==> config.mk <==
export PLATFORM = asap7
export DESIGN_NAME = mem_arbiter
export DESIGN_NICKNAME = d
export VERILOG_FILES = /design/src/rtl/mem_arbiter.sv
export SDC_FILE = /design/constraint.sdc
export NUM_CORES = 1
export LEC_CHECK = 0
export BUFFER_PORTS_ARGS = -buffer_cell BUFx3_ASAP7_75t_R
export CORE_ASPECT_RATIO = 1.5
export CORE_MARGIN = 1
export CORE_UTILIZATION = 46
export CORNER = TC
export CTS_CLUSTER_SIZE = 10
export DETAILED_ROUTE_END_ITERATION = 10
export GPL_TIMING_DRIVEN = 0
export PLACE_DENSITY_LB_ADDON = 0.2
export SYNTH_ARGS = -nofsm -noshare
export SYNTH_HDL_FRONTEND = slang
export SYNTH_SLANG_ARGS = --single-unit
==> constraint.sdc <==
# times in ps, capacitances in fF
create_clock -name clk -period 255 [get_ports clk]
set_clock_uncertainty 20 [all_clocks]
set_input_delay 25.5 -clock clk [delete_from_list [all_inputs] [get_ports clk]]
set_output_delay 25.5 -clock clk [all_outputs]
set_load 0.5 [all_outputs]
==> src/rtl/mem_arbiter.sv <==
// mem_arbiter: shares one single-port, variable-latency memory between the
// instruction-fetch port and the data port. Requests are serialised, data
// wins ties, and a streak counter forces an IF grant after MAX_D_STREAK
// consecutive data grants made while a fetch was waiting.
package mem_arbiter_pkg;
    typedef enum logic [2:0] {
        MEM_LB  = 3'd0,
        MEM_LH  = 3'd1,
        MEM_LW  = 3'd2,
        MEM_LBU = 3'd4,
        MEM_LHU = 3'd5
    } mem_op_t;

    typedef enum logic [1:0] {
        ST_IDLE = 2'd0,
        ST_REQ  = 2'd1,
        ST_WAIT = 2'd2,
        ST_RESP = 2'd3
    } arb_state_t;
endpackage

// Handshakes:
//  - Requester side: a requester raises *_req with its fields stable and
//    keeps them until the matching *_valid pulse (exactly one cycle). During
//    that pulse cycle requests are ignored, so the requester may drop the
//    request or present a new one at once.
//  - Memory side: m_req and its fields stay stable until the cycle in which
//    m_gnt=1 (transfer happens on that edge). m_rvalid arrives at least one
//    cycle later and is only accepted while waiting for it; m_gnt/m_rvalid
//    seen in any other state are ignored.
module mem_arbiter
    import mem_arbiter_pkg::*;
#(
    parameter int ADDR_W       = 32,
    parameter int DATA_W       = 32,
    parameter int MAX_D_STREAK = 4
) (
    input  logic              clk,
    input  logic              resetn,
    input  logic              if_req,
    input  logic [ADDR_W-1:0] if_addr,
    output logic [DATA_W-1:0] if_rdata,
    output logic              if_valid,
    input  logic              d_req,
    input  logic              d_wr_en,
    input  mem_op_t           d_op,
    input  logic [ADDR_W-1:0] d_addr,
    input  logic [DATA_W-1:0] d_wdata,
    output logic [DATA_W-1:0] d_rdata,
    output logic              d_valid,
    output logic              stall,
    output logic              m_req,
    output logic              m_wr_en,
    output mem_op_t           m_op,
    output logic [ADDR_W-1:0] m_addr,
    output logic [DATA_W-1:0] m_wdata,
    input  logic              m_gnt,
    input  logic              m_rvalid,
    input  logic [DATA_W-1:0] m_rdata,
    output arb_state_t        dbg_state,
    output logic [3:0]        dbg_d_streak
);

    localparam logic [3:0] MAX_STREAK = 4'(MAX_D_STREAK);

    arb_state_t state;
    logic       owner_d;   // 1 = data port owns the current transaction
    logic [3:0] d_streak;  // data grants made while a fetch was pending

    // Data wins unless a waiting fetch has already been passed over MAX times.
    logic grant_d;
    logic grant_if;
    assign grant_d  = d_req && (!if_req || (d_streak != MAX_STREAK));
    assign grant_if = if_req && !grant_d;

    // Pipeline stall while either requester is still waiting for its response.
    assign stall = (if_req & ~if_valid) | (d_req & ~d_valid);

    assign dbg_state    = state;
    assign dbg_d_streak = d_streak;

    // Arbitration FSM: owns all memory-side and response registers.
    always_ff @(posedge clk or negedge resetn) begin
        if (!resetn) begin
            state    <= ST_IDLE;
            owner_d  <= 1'b0;
            d_streak <= 4'd0;
            m_req    <= 1'b0;
            m_wr_en  <= 1'b0;
            m_op     <= MEM_LB;
            m_addr   <= '0;
            m_wdata  <= '0;
            if_valid <= 1'b0;
            d_valid  <= 1'b0;
            if_rdata <= '0;
            d_rdata  <= '0;
        end else begin
            case (state)
                ST_IDLE: begin
                    if (grant_d) begin
                        owner_d <= 1'b1;
                        m_req   <= 1'b1;
                        m_wr_en <= d_wr_en;
                        m_op    <= d_op;
                        m_addr  <= d_addr;
                        m_wdata <= d_wdata;
                        state   <= ST_REQ;
                        if (if_req) begin
                            if (d_streak != 4'd15) begin
                                d_streak <= d_streak + 4'd1;
                            end
                        end else begin
                            d_streak <= 4'd0;
                        end
                    end else if (grant_if) begin
                        owner_d  <= 1'b0;
                        m_req    <= 1'b1;
                        m_wr_en  <= 1'b0;
                        m_op     <= MEM_LW;
                        m_addr   <= if_addr;
                        m_wdata  <= '0;
                        d_streak <= 4'd0;
                        state    <= ST_REQ;
                    end else begin
                        d_streak <= 4'd0;
                    end
                end
                ST_REQ: begin
                    if (m_gnt) begin
                        m_req <= 1'b0;
                        state <= ST_WAIT;
                    end
                end
                ST_WAIT: begin
                    if (m_rvalid) begin
                        if (owner_d) begin
                            d_rdata <= m_rdata;
                            d_valid <= 1'b1;
                        end else begin
                            if_rdata <= m_rdata;
                            if_valid <= 1'b1;
                        end
                        state <= ST_RESP;
                    end
                end
                ST_RESP: begin
                    if_valid <= 1'b0;
                    d_valid  <= 1'b0;
                    state    <= ST_IDLE;
                end
                default: state <= ST_IDLE;
            endcase
        end
    end

endmodule

==> asap7_excerpts/config.mk <==
# From asap7/config.mk (excerpt)
# The design's config.mk overrides what is set with ?=.
export DONT_USE_CELLS          = *x1p*_ASAP7* *xp*_ASAP7*
export DONT_USE_CELLS          += SDF* ICG*
export IO_PLACER_H             ?= M4
export IO_PLACER_V             ?= M5
export MIN_ROUTING_LAYER       ?= M2
export MIN_CLK_ROUTING_LAYER   ?= M4
export MAX_ROUTING_LAYER       ?= M7
==> asap7_excerpts/tech.lef <==
# From asap7/lef/asap7_tech_1x_201209.lef (excerpt)
LAYER M2
  TYPE ROUTING ;
  DIRECTION HORIZONTAL ;
  WIDTH 0.018 ;
  PITCH 0.045 0.036 ;
END M2
LAYER M3
  TYPE ROUTING ;
  DIRECTION VERTICAL ;
  PITCH 0.036 ;
  WIDTH 0.018 ;
END M3
LAYER M4
  TYPE ROUTING ;
  DIRECTION HORIZONTAL ;
  PITCH 0.048 ;
  WIDTH 0.024 ;
END M4
LAYER M5
  TYPE ROUTING ;
  DIRECTION VERTICAL ;
  PITCH 0.048 ;
  WIDTH 0.024 ;
END M5
LAYER M6
  TYPE ROUTING ;
  DIRECTION HORIZONTAL ;
  PITCH 0.064 ;
  WIDTH 0.032 ;
END M6
LAYER M7
  TYPE ROUTING ;
  DIRECTION VERTICAL ;
  PITCH 0.064 ;
  WIDTH 0.032 ;
  TYPE ROUTING ;
  DIRECTION VERTICAL ;
END M7
# From asap7/lef/asap7sc7p5t_28_R_1x_220121a.lef (excerpt)
SITE asap7sc7p5t
  CLASS CORE ;
  SIZE 0.054 BY 0.270 ;
END asap7sc7p5t
==> asap7_excerpts/setRC.tcl <==
# From asap7/setRC.tcl (excerpt)
# Resistance in kohm and capacitance in fF, per um of wire. Final timing uses extracted values instead.
set_layer_rc -layer M2 -resistance 4.62311E-02 -capacitance 1.84542E-01
set_layer_rc -layer M3 -resistance 3.63251E-02 -capacitance 1.53955E-01
set_layer_rc -layer M4 -resistance 2.03083E-02 -capacitance 1.89434E-01
set_layer_rc -layer M5 -resistance 1.93005E-02 -capacitance 1.71593E-01
set_layer_rc -layer M6 -resistance 1.18619E-02 -capacitance 1.76146E-01
set_layer_rc -layer M7 -resistance 1.25311E-02 -capacitance 1.47030E-01
set_wire_rc -signal -resistance 3.23151E-02 -capacitance 1.73323E-01
set_wire_rc -clock -resistance 5.13971E-02 -capacitance 1.44549E-01
==> asap7_excerpts/cells.lib <==
/* Excerpt of the cell library that the flow read, with its values unchanged. It holds, for a
   selection of cell families, the type with the most total area after synthesis of the first run.
   It also covers part of the worst setup path after layout of the first run. Delay tables are given
   for some arcs of that path, cut to the rows and columns near its slews and loads. Of an arc's
   conditions, only those that set its delay on the path are kept. All files have the units and
   conditions of the first. Everything else is left out. */
/* asap7/lib/NLDM/asap7sc7p5t_AO_RVT_TT_nldm_211120.lib.gz */
library (asap7sc7p5t_AO_RVT_TT_nldm_211120) {
  delay_model : table_lookup;
  capacitive_load_unit (1,ff);
  leakage_power_unit : "1pW";
  time_unit : "1ps";
  voltage_unit : "1V";
  input_threshold_pct_fall : 50;
  input_threshold_pct_rise : 50;
  nom_temperature : 25;
  nom_voltage : 0.7;
  output_threshold_pct_fall : 50;
  output_threshold_pct_rise : 50;
  slew_lower_threshold_pct_fall : 10;
  slew_lower_threshold_pct_rise : 10;
  slew_upper_threshold_pct_fall : 90;
  slew_upper_threshold_pct_rise : 90;
  operating_conditions (PVT_0P7V_25C) {
    process : 1;
    temperature : 25;
    voltage : 0.7;
  }
  cell (AO21x1_ASAP7_75t_R) {
    area : 0.08748;
    leakage_power () {
      value : 121.333;
    }
    pin (Y) {
      direction : output;
      function : "(A1 * A2) + (B)";
    }
    pin (A1) {
      direction : input;
      capacitance : 0.556025;
    }
    pin (A2) {
      direction : input;
      capacitance : 0.57002;
    }
    pin (B) {
      direction : input;
      capacitance : 0.570737;
    }
  }
}
/* asap7/lib/NLDM/asap7sc7p5t_INVBUF_RVT_TT_nldm_220122.lib.gz */
library (asap7sc7p5t_INVBUF_RVT_TT_nldm_211120) {
  lu_table_template (delay_template_7x7_x1) {
    variable_1 : input_net_transition;
    variable_2 : total_output_net_capacitance;
  }
  cell (BUFx3_ASAP7_75t_R) {
    area : 0.08748;
    pin (Y) {
      direction : output;
      function : "A";
      timing () {
        related_pin : "A";
        timing_sense : positive_unate;
        timing_type : combinational;
        cell_rise (delay_template_7x7_x1) {
          index_1 ("20, 40");
          index_2 ("2.88, 5.76");
          values ( \
            "22.7706, 26.961", \
            "28.069, 32.3295" \
          );
        }
      }
    }
    pin (A) {
      direction : input;
      capacitance : 0.62959;
    }
  }
  cell (BUFx6f_ASAP7_75t_R) {
    area : 0.1458;
    pin (Y) {
      direction : output;
      function : "A";
      timing () {
        related_pin : "A";
        timing_sense : positive_unate;
        timing_type : combinational;
        cell_rise (delay_template_7x7_x1) {
          index_1 ("20, 40");
          index_2 ("2.88, 5.76, 11.52, 23.04");
          values ( \
            "19.7255, 22.1322, 26.3731, 34.3126", \
            "24.7103, 27.1907, 31.4782, 39.4574" \
          );
        }
      }
    }
    pin (A) {
      direction : input;
      capacitance : 1.20287;
    }
  }
  cell (INVx1_ASAP7_75t_R) {
    area : 0.04374;
    leakage_power () {
      value : 51.1588;
    }
    pin (Y) {
      direction : output;
      function : "!A";
    }
    pin (A) {
      direction : input;
      capacitance : 0.619928;
    }
  }
}
/* asap7/lib/NLDM/asap7sc7p5t_OA_RVT_TT_nldm_211120.lib.gz */
library (asap7sc7p5t_OA_RVT_TT_nldm_211120) {
  lu_table_template (delay_template_7x7_x1) {
    variable_1 : input_net_transition;
    variable_2 : total_output_net_capacitance;
  }
  cell (OA21x2_ASAP7_75t_R) {
    area : 0.10206;
    pin (Y) {
      direction : output;
      function : "(A1 * B) + (A2 * B)";
      timing () {
        related_pin : "B";
        timing_sense : positive_unate;
        timing_type : combinational;
        when : "(A1 * !A2)";
        cell_rise (delay_template_7x7_x1) {
          index_1 ("5, 10");
          index_2 ("5.76, 11.52");
          values ( \
            "31.8497, 43.6419", \
            "33.0126, 44.8115" \
          );
        }
      }
    }
    pin (A1) {
      direction : input;
      capacitance : 0.554684;
    }
    pin (A2) {
      direction : input;
      capacitance : 0.584891;
    }
    pin (B) {
      direction : input;
      capacitance : 0.572654;
    }
  }
}
/* asap7/lib/NLDM/asap7sc7p5t_SEQ_RVT_TT_nldm_220123.lib */
library (asap7sc7p5t_SEQ_RVT_TT_nldm_220123) {
  lu_table_template (delay_template_7x7) {
    variable_1 : input_net_transition;
    variable_2 : total_output_net_capacitance;
  }
  cell (DFFASRHQNx1_ASAP7_75t_R) {
    area : 0.37908;
    leakage_power () {
      value : 288.555;
    }
    pin (QN) {
      direction : output;
      function : "IQN";
      timing () {
        related_pin : "CLK";
        timing_sense : non_unate;
        timing_type : rising_edge;
        cell_rise (delay_template_7x7) {
          index_1 ("10, 20");
          index_2 ("1.44, 2.88");
          values ( \
            "58.1956, 66.7304", \
            "61.5683, 70.0939" \
          );
        }
      }
    }
    pin (CLK) {
      direction : input;
      capacitance : 0.462899;
    }
    pin (D) {
      direction : input;
      capacitance : 0.561679;
    }
    pin (RESETN) {
      direction : input;
      capacitance : 0.73979;
    }
    pin (SETN) {
      direction : input;
      capacitance : 1.07945;
    }
    ff (IQN,IQNN) {
      clear : "!SETN";
      clocked_on : "CLK";
      next_state : "!D";
      preset : "!RESETN";
    }
  }
}
/* asap7/lib/NLDM/asap7sc7p5t_SIMPLE_RVT_TT_nldm_211120.lib.gz */
library (asap7sc7p5t_SIMPLE_RVT_TT_nldm_211120) {
  lu_table_template (delay_template_7x7_x1) {
    variable_1 : input_net_transition;
    variable_2 : total_output_net_capacitance;
  }
  cell (AND2x4_ASAP7_75t_R) {
    area : 0.1458;
    pin (Y) {
      direction : output;
      function : "(A * B)";
      timing () {
        related_pin : "A";
        timing_sense : positive_unate;
        timing_type : combinational;
        cell_rise (delay_template_7x7_x1) {
          index_1 ("10, 20, 40");
          index_2 ("2.88, 5.76");
          values ( \
            "20.2724, 23.8726", \
            "22.5396, 26.1256", \
            "26.273, 29.9718" \
          );
        }
      }
    }
    pin (A) {
      direction : input;
      capacitance : 1.02282;
    }
    pin (B) {
      direction : input;
      capacitance : 0.986417;
    }
  }
  cell (AND4x1_ASAP7_75t_R) {
    area : 0.10206;
    pin (Y) {
      direction : output;
      function : "(A * B * C * D)";
      timing () {
        related_pin : "B";
        timing_sense : positive_unate;
        timing_type : combinational;
        cell_rise (delay_template_7x7_x1) {
          index_1 ("10, 20, 40");
          index_2 ("0.72, 1.44, 2.88");
          values ( \
            "29.0644, 33.2194, 40.2012", \
            "31.2459, 35.3909, 42.3627", \
            "35.6354, 39.8292, 46.6872" \
          );
        }
      }
    }
    pin (A) {
      direction : input;
      capacitance : 0.59462;
    }
    pin (B) {
      direction : input;
      capacitance : 0.552521;
    }
    pin (C) {
      direction : input;
      capacitance : 0.549304;
    }
    pin (D) {
      direction : input;
      capacitance : 0.567779;
    }
  }
  cell (NOR2x1_ASAP7_75t_R) {
    area : 0.08748;
    leakage_power () {
      value : 82.0628;
    }
    pin (Y) {
      direction : output;
      function : "(!A * !B)";
    }
    pin (A) {
      direction : input;
      capacitance : 1.00136;
    }
    pin (B) {
      direction : input;
      capacitance : 1.01718;
    }
  }
  cell (OR3x1_ASAP7_75t_R) {
    area : 0.08748;
    pin (Y) {
      direction : output;
      function : "(A) + (B) + (C)";
      timing () {
        related_pin : "A";
        timing_sense : positive_unate;
        timing_type : combinational;
        cell_rise (delay_template_7x7_x1) {
          index_1 ("20, 40, 80");
          index_2 ("0.72, 1.44, 2.88");
          values ( \
            "17.8554, 20.9173, 26.7486", \
            "21.6362, 24.7738, 30.6284", \
            "26.5362, 29.7214, 35.622" \
          );
        }
      }
    }
    pin (A) {
      direction : input;
      capacitance : 0.591509;
    }
    pin (B) {
      direction : input;
      capacitance : 0.553062;
    }
    pin (C) {
      direction : input;
      capacitance : 0.553348;
    }
  }
}
# Cells and area after synthesis of the first run, for the excerpt's cell types
# synth_cell_usage
cell	n	total_area_um2
DFFASRHQNx1	142	53.829
INVx1	139	6.080
AO21x1	69	6.036
NOR2x1	65	5.686
AND4x1	36	3.674
OR3x1	37	3.237
BUFx3	15	1.312
BUFx6f	4	0.583
OA21x2	5	0.510
AND2x4	1	0.146
types not in the excerpt (15)	156	15.382
total	669	96.476

# Slew, load and delay along the final worst setup path of the first run
# Loads are pin plus wire capacitance. Wire resistance can move a delay away from a plain table lookup.
# layout_launch
path_kind	reg-to-reg
launch_clk_at_ps	84.4
# layout_arcs
cell	pins	edge_in_out	wire_delay_in_ps	input_slew_ps	load_fF	cell_delay_ps	out_arrival_ps
DFFASRHQNx1	CLK -> QN	rise -> rise	0.0	14.4	1.66	60.9	145.3
BUFx3	A -> Y	rise -> rise	0.2	28.5	3.07	25.2	170.7
AND2x4	A -> Y	rise -> rise	0.4	14.0	1.95	20.0	191.1
OA21x2	B -> Y	rise -> rise	0.3	9.6	5.88	32.6	224.0
BUFx6f	A -> Y	rise -> rise	1.3	32.5	12.77	29.6	254.9
BUFx6f	A -> Y	rise -> rise	1.5	25.1	3.93	21.8	278.1
AND4x1	B -> Y	rise -> rise	0.4	10.7	1.39	33.0	311.6
OR3x1	A -> Y	rise -> rise	0.2	20.9	0.90	18.8	330.6
# layout_capture
arrival_time_ps	330.7
t_required_ps	300.5
setup_slack_ps	-30.2

==> impl_results.md, run 1 <==
* Seq/Total Area, Yosys at 55.8%
* Tmin final at 285 ps
* Worst skew pair latency at 84 ps
* Via count at between 10000 and 15000
* Synth Register Bits at 142
* Least-Margin Pin Slew at between 150 and 200 ps
* Fill count at 605
* Initial DRT Pass Iterations at 4
* CP Data Arrival Time at 331 ps
* Max-slew headroom at 39.9%
* Max-cap violations at 0
* Final TNS setup at -2093 ps
* Grt ovf at 0
* Slew Viols, Final at 0
* Final worst slack at -30.2 ps
* 1st-iter DRT viols at 295
* Fmax at approximately 3.5 GHz
* Yosys top cell area share at 55.8%
* Startpoint Class: register
* Status: complete, but fails checks
* Area after DPL at 133 um2
* Core box area at between 200 and 250 um2
* RSZ-0062 raised after global routing: yes
* Row Count at 65
* Slowest cell on crit path: DFFASRHQNx1
* Worst reg2reg path endpoint: m_addr[10]
* Worst Hold Class: in2reg
* Crit-path cells: BUFx3, AND2x4, OA21x2, BUFx6f, BUFx6f, AND4x1, OR3x1
* Vias in the first global route at 9381
* Design Area, Final at ~180 um2
* DP Wirelength at 1950 um
* Reg area at 53.8 um2
* Synth area leaders: DFFASRHQNx1 56%, INVx1 6.3%, AO21x1 6.3%
* Violated checks: negative setup slack
* Critical path's largest stage delay at 61 ps
* WS Path Type: reg2reg
* First-pass GRT wire length at around 4900 um
* Area growth, synth to finish at 91.2%
* Nets at 1773
* Synth Warn # at 1
* Post-route ant nets at 0
* Top-count cell post-synth: DFFASRHQNx1
* Antenna cells at 0
* Routed WL at approximately 4200 um
* Largest net degree at the start of global routing at 57
* Req. time, crit path at 300 ps
* Post-Layout Cell Count at about 1800
* Post-Synthesis Cells at about 670
* Crit path launch: dbg_state[0]
* Root buffer cell: BUFx4
* Via density at 6.56
* Syn Area/Cell at 0.144 um2
* DRC errors left at 0
* Most frequent cells after synthesis: 142 x DFFASRHQNx1, 139 x INVx1, 69 x AO21x1, 65 x NOR2x1
* Critical R2R Launch: dbg_state[0]
* Die W at 13.8 um
* Longest Clk Path Bufs at 2
* Wire length per cell at 2.36 um
* WHS Path Cells at 5
* PD cells at 22300 mW/mm2
* CP max FO at 5
* Switching Fraction at 32.9%
* Async SR Flop Fraction at 100%
* Initial Util at 46.7%
* Crit end category: register
* Peak supply drop at 7050 uV
* Die area at between 200 and 300 um2
* Seq pwr share at about a third
* CP dominant cell by count: BUFx6f
* Multi-input logic area at roughly 34 um2
* Worst reg-to-reg setup slack at -30 ps
* Combinational power share at between 50% and 60%
* CTS HTree Levels at 4
* Worst reg2reg path depth at 7
* Overall routing resource usage at 14.1%
* Cells after DPL at 1220
* Critical path endpoint: m_addr[10]
* Leading area contributor after synthesis: DFFASRHQNx1
* Cell Area, Synth at 96.5 um2
* CTS clk-pin slew, worst paths at 14 ps
* CTS tree: done
* LEAKAGE at 159 nW
* Num CTS Buffers at 17
* Tcrit/Tclk final at 112%
* Gpl congestion at 0.570
* Die height at 19.7 um
* CTS sink count at 142
* Clock share of power at 15.9%
* Port bufs at 278
* Synth Flop Type: DFFASRHQNx1
* Hold WS at 4.78 ps
* Switching pwr at 0.00135 W
* Share of layout cells above drive strength 1 at 60.8%
* Unique masters post-synth at 25
* Pwr Total at 0.00411 W
* Final setup fails at 133
* Final hold viol count at 0
* Ports at 280
* Pint at 0.00276 W
routing by layer:
| layer | vias to the layer above | global-route usage (%) | wire (um) |
|---|---|---|---|
| M1 | 3995 | - | - |
| M2 | 6014 | 26.5 | 1060 |
| M3 | 1365 | 32.1 | 2320 |
| M4 | 290 | 4.46 | 504 |
| M5 | 0 | 5.29 | 316 |
| M6 | 0 | 0.0234 | 0 |
| M7 | - | 0.0415 | 0 |
logic make-up after synthesis:
family | after synthesis | synth area share (%)
and+or+nand+nor | 182 | 17.3
other | 1 | 0.0453
AOI/OAI and AO/OA | 149 | 15.9
DFF | 142 | 55.8
buffers and inverters | 195 | 11.0
placed cells by master, fill, tap and decap left out:
cell / instances
INVx2: 5
BUFx3: 303
DFFASRHQNx1: 142
AND2x4: 3
AND3x1: 2
AND5x2: 1
AND4x2: 1
INVx6: 1
AO32x1: 37
INVx1: 138
NAND2x2: 1
TIEHIx1: 142
BUFx12f: 23
OAI21x1: 2
OR3x1: 37
OR4x1: 3
AO22x1: 1
INVx3: 3
AND2x2: 31
AND4x1: 35
NOR2x2: 32
AOI21x1: 1
OA211x2: 32
OR5x2: 1
BUFx4: 3
BUFx2: 493
BUFx8: 3
BUFx4f: 2
AO21x1: 68
OA21x2: 5
BUFx10: 20
NAND2x1: 1
AO21x2: 1
INVx4: 1
BUFx24: 2
AND5x1: 1
NOR2x1: 33
AOI22x1: 2
BUFx6f: 35
critical path, delay by kind of cell (launching register included):
kind	cells	cell delay, ps
compound gates	1	33
buf+inv	3	77
flops	1	61
simple gates	3	72
power by group through the flow:
stage | Clock, W | Sequential, W | Combinational [W]
global route | 0.000672 | 0.00132 | 0.00220
CTS | 0.000648 | 0.00126 | 0.00181
global placement | 0 | 0.00128 | 0.00159
floorplan | 0 | 0.00126 | 0.000949
finish | 0.000654 | 0.00131 | 0.00214
detailed placement | 0 | 0.00128 | 0.00160
stage by stage:
stage	worst slack [ps]	util [%]
finish	-30.2	89.3
global placement	-36.3	63.8
detailed placement	-41.6	64.2
floorplan	-4.88	-
global route	-34.1	89.3
CTS	-17.3	78.7
registers in the layout, indices dropped and copies added, names as in the netlist:
name	count
m_wdata	32
dbg_state	2
dbg_d_streak	4
owner_d	1
if_rdata	32
d_valid	1
m_wr_en	1
m_req	1
m_op	3
m_addr	32
d_rdata	32
if_valid	1
what timing repair did:
action | 4_1_cts | 5_1_grt
setup endpoints to repair | 137 | 136
gates cloned | 8 | 14
endpoints found under the hold margin | 195 | 68
gates resized for setup | 63 | 84
hold buffers | 257 | 219
setup buffers | 19 | 11
pin swaps | 22 | 50
area by class of cell:
class	instances	area share, %
Timing Repair Buffer	807	36.1
Sequential cell	142	29.2
Multi-Input combinational cell	331	18.6
Buffer	49	4.35
Inverter	145	3.54
Tie cell	142	3.37
Clock buffer	28	2.71
Tap cell	130	2.06
Clock inverter	3	0.119
worst min path at each step:
stage	from	to	slack, ps
after global placement	m_rdata[13]	if_rdata[13]	30
after detailed placement	resetn	d_rdata[17]	29
after CTS	d_addr[8]	m_addr[8]	-39
after floorplan	resetn	d_rdata[0]	-16
after global routing	if_addr[29]	m_addr[29]	1
final	if_addr[23]	m_addr[23]	5
Power figures use the tool's default switching activity.
==> inputs of run 2 (changes only) <==
Settings changed: CORE_UTILIZATION 46 to 47, CTS_BUF_LIST set to BUFx4_ASAP7_75t_R BUFx8_ASAP7_75t_R.
==> run 2 against run 1 <==
  * The run still ends with negative setup slack unresolved
  * Count of clock-buffer cells in the layout fell by 5
  * Sequential cell count did not move
  * Setup slack gained 3.8 ps
  * Non-clock buffer count is 25 lower
  * Total power decreased by 1.2%
  * Final cell count is 1.5% lower
  * Final area is 0.13% lower
  * Routed wire length down 1.0%
  * Global-route usage up 0.27 points
==> impl_results.md, run 2 (synthesis results as in run 1) <==
* Crit path launch: dbg_state[0]
* Max layer used: M7
* WS Path Type: reg2reg
* Routed WL at 4160 um (-1.0%)
* Die area at 268 um2 (-1.9%)
* Tmin final at 281 ps (-3.84 ps)
* Post-route ant nets at 0 (unchanged)
* M3 routed wirelength at 2340 um (+1.1%)
* 1st-iter DRT viols at 198 (-33%)
* Switching pwr at 0.00137 W (+1.6%)
* Largest net degree at the start of global routing at 54 (-5.3%)
* Slowest cell on crit path: DFFASRHQNx1
* Grt ovf at 0 (unchanged)
* Die W at 13.7 um (-0.91%)
* Dpl ws at -39.7 ps (+1.89 ps)
* WHS Path Cells at 5 (unchanged)
* Peak supply drop at 7480 uV (+6.1%)
* HP Start: if_addr[4]
* Clock share of power at 14.1% (-1.8 points)
* Violated checks: negative setup slack
* Startpoint Class: register
* Combinational power share at 53.2% (+1.1 points)
* WL M4 at 510 um (+1.2%)
* RSZ-0062 raised after global routing: yes
* Least-Margin Pin Slew at 184 ps (-8.67 ps)
* Final hold viol count at 0 (unchanged)
* Fill count at 531 (-12%)
* DP Wirelength at 1960 um (+0.42%)
* Wire length per cell at 2.37 um (+0.45%)
* Crit end category: register
* DRC errors left at 0 (unchanged)
* Longest Clk Path Bufs at 2 (unchanged)
* Initial Util at 47.9% (+1.2 points)
* Vias in the first global route at 9419 (+0.41%)
* Status: complete, but fails checks
* Pwr Total at 0.00406 W (-1.2%)
* M2 wire length at 1020 um (-4.1%)
* Initial DRT Pass Iterations at 4 (unchanged)
* Worst Path Buf+Inv at 5 (+2)
* CTS tree: done
* PD cells at 22000 mW/mm2 (-1.1%)
* CTS sink count at 142 (unchanged)
* Num CTS Buffers at 17 (unchanged)
* Root buffer cell: BUFx4
* CTS HTree Levels at 4 (unchanged)
* Critical R2R Launch: dbg_state[0]
* Commonest non-fill, non-tap cell in the layout: BUFx2
* Pint at 0.00269 W (-2.6%)
* Via density at 6.61 (+0.73%)
* CP max FO at 8 (+3)
* Tcrit/Tclk final at 110% (-1.5 points)
* First-pass GRT wire length at 4900 um (+0.72%)
* Antenna cells at 0 (unchanged)
* Delay-heaviest family, CP: buffers and inverters
* Switching Fraction at 33.8% (+0.93 points)
* Core box area at 202 um2 (-2.4%)
* Port bufs at 278 (unchanged)
* Seq pwr share at 32.7% (+0.7 points)
* Via count at 11600 (-0.75%)
* Area growth, synth to finish at 90.9%
* CTS clk-pin slew, worst paths at 19 ps (+4 ps)
* Worst skew pair latency at 82 ps (-3 ps)
* LEAKAGE at 161 nW (+1.1%)
* Max-cap violations at 0 (unchanged)
* Req. time, crit path at 308 ps (+8 ps)
* Crit-path cells: BUFx3, BUFx6f, BUFx6f, AND4x2, BUFx12f, BUFx12f, NOR2x2, AO21x1
* Final setup fails at 137 (+3.0%)
* Share of layout cells above drive strength 1 at 61.4% (+0.53 points)
* Worst Hold Class: in2reg
* Gpl congestion at 0.576 (+1.1%)
* Slew Viols, Final at 0 (unchanged)
* Ports at 280 (unchanged)
* Worst path depth at 8 (+1)
* Row Count at 64 (-1.5%)
* Overall routing resource usage at 14.4% (+0.27 points)
* Worst reg2reg path depth at 8 (+1)
* CP Data Arrival Time at 334 ps (+4 ps)
* Nets at 1748 (-1.4%)
* Die height at 19.5 um (-0.96%)
* Fmax at 3.55 GHz (+1.4%)
* Final worst slack at -26.3 ps (+3.84 ps)
* Critical path's largest stage delay at 62 ps (about the same)
* Most frequent cells in the layout: 457 x BUFx2, 302 x BUFx3, 142 x DFFASRHQNx1, 142 x TIEHIx1, 138 x INVx1
* Max-slew headroom at 42.6% (+2.7 points)
==> run 2: changes by cell type in the layout (fill, tap and decap cells not counted), sizes merged <==
cell,previous run,this run
INV,148,154
BUF,884,854
==> run 2: per-stage QoR <==
| stage | instance area, um2 | instances | hold WS, ps | utilization (%) | setup TNS, ps |
|---|---|---|---|---|---|
| 2_1_floorplan | 104 | 810 | -15.7 | - | -191 |
| 3_3_place_gp | 132 | 1216 | 29.8 | 65.4 | -2633 |
| 3_5_place_dp | 133 | 1218 | 28.1 | 65.8 | -2790 |
| 4_1_cts | 167 | 1550 | -34.5 | 82.6 | -2061 |
| 5_1_grt | 184 | 1751 | 2.03 | 91.4 | -3180 |
| 6_report | 184 | 1751 | 5.91 | 91.4 | -2651 |
==> run 2: path summary, 6_finish.rpt <==
path | to | slack (ps)
max in group asynchronous | d_rdata[30] | 143
min in group asynchronous | if_rdata[18] | 18
worst max-delay path | if_rdata[6] | -26
worst max register to register | if_rdata[6] | -26
worst min-delay path | m_addr[4] | 6
worst min register to register | m_req | 37
==> run 2: repair_timing <==
| item | in CTS | in global routing |
|---|---|---|
| cloned | 16 | 7 |
| hold buffers | 260 | 185 |
| endpoints found under the setup margin | 136 | 139 |
| gates resized for setup | 122 | 62 |
| setup buffers | 24 | 9 |
| hold endpoints to repair | 185 | 68 |
| pin swaps | 28 | 48 |
==> run 2: per-layer routing <==
layer	vias up	global-route usage, %
M4	266	5.37
M3	1300	32.7
M2	6061	25.3
M5	2	6.48
M7	-	0
M6	2	0
M1	3946	-
==> run 2: area by class of cell <==
cell class                 count  area (um2)  area share, %
buffer                        50        8.35           4.54
clock buffer                  23        3.88           2.11
clock inverter                 9       0.700          0.380
inverter                     145        6.47           3.51
multi-input combinational    331        35.4           19.2
sequential                   142        53.8           29.2
tap                          128        3.73           2.03
tie                          142        6.21           3.37
timing repair buffer         781        65.6           35.6
==> run 2: power groups by stage <==
stage                     sequential (W)  combinational (W)  clock, W
after global routing             0.00133            0.00222  0.000586
after global placement           0.00128            0.00159         0
after detailed placement         0.00128            0.00160         0
final                            0.00133            0.00216  0.000572
after floorplan                  0.00126           0.000949         0
after CTS                        0.00129            0.00189  0.000562
==> run 2: worst register-to-register path: cells and delay by family, from the launching register on <==
family / cells / stage delay (ps)
AOI/OAI and AO/OA: 1 / 26
buffers and inverters: 5 / 107
DFF: 1 / 62
and+or+nand+nor: 2 / 59
==> inputs of run 3 (changes only) <==
Settings changed: BUFFER_PORTS_ARGS -buffer_cell BUFx3_ASAP7_75t_R to not set, CORE_UTILIZATION 47 to 59, DONT_BUFFER_PORTS set to 1, REMOVE_ABC_BUFFERS set to 1.
==> run 3 against run 2 <==
  * Critical path depth decreased by 1
  * Sequential cell count unchanged
  * Die area decreased by 18%
  * Final cell count decreased by 18%
  * Via count decreased by 2.5%
  * Routed wire length increased by 9.0%
  * Highest routed layer unchanged
  * Combinational power decreased by 25%
  * Global-route usage increased by 2.6 points
  * The run ends with negative hold slack, negative setup slack unresolved
  * Setup slack got worse by 16 ps
==> impl_results.md, run 3 (synthesis results as in run 1) <==
* Least-Margin Pin Slew at 293 ps (+109 ps)
* Wire length per cell at 3.17 um (+33%)
* Design Area, Final at 154 um2 (-16%)
* Status: complete, but fails checks
* First-pass GRT wire length at 4560 um (-6.8%)
* Cells after DPL at 884 (-27%)
* Core box area at 160 um2 (-21%)
* Antenna cells at 0 (unchanged)
* Tmin final at 297 ps (+15.8 ps)
* Commonest non-fill, non-tap cell in the layout: BUFx2
* Largest net degree at the start of global routing at 143 (+160%)
* 1st-iter DRT viols at 369 (+86%)
* Area growth, synth to finish at 59.8%
* Gpl congestion at 0.561 (-2.7%)
* Reg area at 53.8 um2 (unchanged)
* Post-Layout Cell Count at 1430 (-18%)
* Peak supply drop at 11400 uV (+53%)
* Fill count at 251 (-53%)
* Num CTS Buffers at 17 (unchanged)
* Vias in the first global route at 8293 (-12%)
* HP Start: if_addr[7]
* Switching pwr at 0.00137 W (about the same)
* Req. time, crit path at 306 ps (-2 ps)
* M3 Usage GRT at 37.2% (+4.5 points)
* Fmax at 3.37 GHz (-5.3%)
* Crit end category: register
* Initial Util at 60.5% (+13 points)
* CTS tree: done
* Port bufs at 0 (-100%)
* Root buffer cell: BUFx4
* Worst skew pair latency at 80 ps (-2 ps)
* CP Data Arrival Time at 348 ps (+13 ps)
* CP max FO at 8 (unchanged)
* Clock share of power at 16.1% (+2.0 points)
* Routed WL at 4530 um (+9.0%)
* LEAKAGE at 119 nW (-26%)
* Initial DRT Pass Iterations at 4 (unchanged)
* WL M4 at 852 um (+67%)
* Hold WS at -23.0 ps (-28.9 ps)
* Final hold viol count at 50 (+50)
* Switching Fraction at 38.7% (+5.0 points)
* Critical R2R Launch: dbg_state[1]
* Multi-input logic area at 38.1 um2 (+7.7%)
* Worst reg2reg path endpoint: m_addr[28]
* Die height at 17.7 um (-9.7%)
* M2 Usage GRT at 31.3% (+6.0 points)
* CTS sink count at 142 (unchanged)
* Overall routing resource usage at 17.0% (+2.6 points)
* PD cells at 22900 mW/mm2 (+4.1%)
* WS Path Type: reg2reg
* Combinational power share at 46.1% (-7.1 points)
* Row Count at 57 (-11%)
* Pint at 0.00216 W (-19%)
* Most frequent cells in the layout: 436 x BUFx2, 142 x DFFASRHQNx1, 142 x TIEHIx1, 138 x INVx1, 69 x AO21x1
* Grt ovf at 0 (unchanged)
* Max-slew headroom at 8.59% (-34 points)
* CTS HTree Levels at 4 (unchanged)
* DP Wirelength at 1560 um (-20%)
* Share of layout cells above drive strength 1 at 51.4% (-9.9 points)
* Final setup fails at 132 (-3.6%)
* Via count at 11300 (-2.5%)
* Ports at 280 (unchanged)
* M3 routed wirelength at 2270 um (-3.0%)
* DRC errors left at 0 (unchanged)
* Worst reg2reg path depth at 7 (-1)
* Worst Hold Class: in2reg
* Post-route ant nets at 0 (unchanged)
* Violated checks: negative hold slack, negative setup slack
* Longest Clk Path Bufs at 2 (unchanged)
* WHS Path Cells at 3 (-2)
* Slew Viols, Final at 0 (unchanged)
* Tcrit/Tclk final at 117% (+6.2 points)
* Seq pwr share at 37.8% (+5.1 points)
* RSZ-0062 raised after global routing: yes
* Worst reg-to-reg setup slack at -42 ps (-16 ps)
* Final worst slack at -42.2 ps (-15.8 ps)
* Startpoint Class: register
* Hold Path End: m_addr[7]
* Max-cap violations at 0 (unchanged)
* Area after DPL at 104 um2 (-22%)
* Via density at 7.89 (+19%)
* GR peak layer: M3
* Dpl ws at -127 ps (-87.4 ps)
* Die area at 220 um2 (-18%)
* Die W at 12.4 um (-9.2%)
* CTS clk-pin slew, worst paths at 20 ps (about the same)
* M4 usage at 6.30% (+0.93 points)
* Nets at 1441 (-18%)
* M2 wire length at 922 um (-9.4%)
## run 3: worst max-delay path by stage
stage                       from      endpoint  slack [ps]  cells after the start
floorplan           dbg_state[1]    d_rdata[0]        -185                      3
global placement    dbg_state[1]  if_rdata[31]        -244                      4
detailed placement  dbg_state[1]     m_addr[2]        -127                      4
CTS                 dbg_state[1]   d_rdata[19]         -19                      8
global route        dbg_state[1]    m_addr[28]         -42                      7
finish              dbg_state[1]    m_addr[28]         -42                      7
## run 3: power groups by stage
stage / Sequential (W) / Clock, W / Combinational (W)
after floorplan: 0.00126 / 0 / 0.000863
after global placement: 0.00128 / 0 / 0.000983
after detailed placement: 0.00129 / 0 / 0.00101
after CTS: 0.00128 / 0.000550 / 0.00136
after global routing: 0.00134 / 0.000576 / 0.00164
final: 0.00134 / 0.000570 / 0.00163
## run 3: layout make-up
class / count / share of cell area [%]
Clock buffer: 19 / 2.06
Clock inverter: 13 / 0.984
Inverter: 145 / 4.19
Multi-Input combinational cell: 353 / 24.7
Sequential cell: 142 / 34.9
Tap cell: 114 / 2.16
Tie cell: 142 / 4.03
Timing Repair Buffer: 502 / 26.9
## run 3: what timing repair did
item | in CTS | in global routing
hold buffers | 197 | 240
setup endpoints to repair | 128 | 136
setup buffers | 34 | 13
cloned | 31 | 4
hold endpoints to repair | 284 | 139
pin swaps | 31 | 15
## run 3: critical path: stages, from the launching register on
cell	delay [ps]
DFFASRHQNx1	71
BUFx3	34
NAND2x2	14
AO21x2	39
BUFx3	27
BUFx6f	22
AND2x2	24
OR3x1	33
## run 3: metrics by stage
step / hold WS, ps / util [%] / setup TNS [ps] / power (W)
4_1_cts: -51.5 / 83.6 / -1428 / 0.00319
5_1_grt: -24.2 / 96.6 / -3323 / 0.00356
2_1_floorplan: -15.7 / - / -20143 / 0.00212
3_3_place_gp: -13.3 / 63.8 / -29128 / 0.00226
3_5_place_dp: -13.2 / 65.0 / -10224 / 0.00230
6_report: -23.0 / 96.6 / -3277 / 0.00353
## run 3: layer usage
metal,vias up,part of all wire [%]
M7,-,0.75
M6,13,0.20
M4,436,19
M5,19,9.8
M1,3378,-
M3,1973,50
M2,5463,20
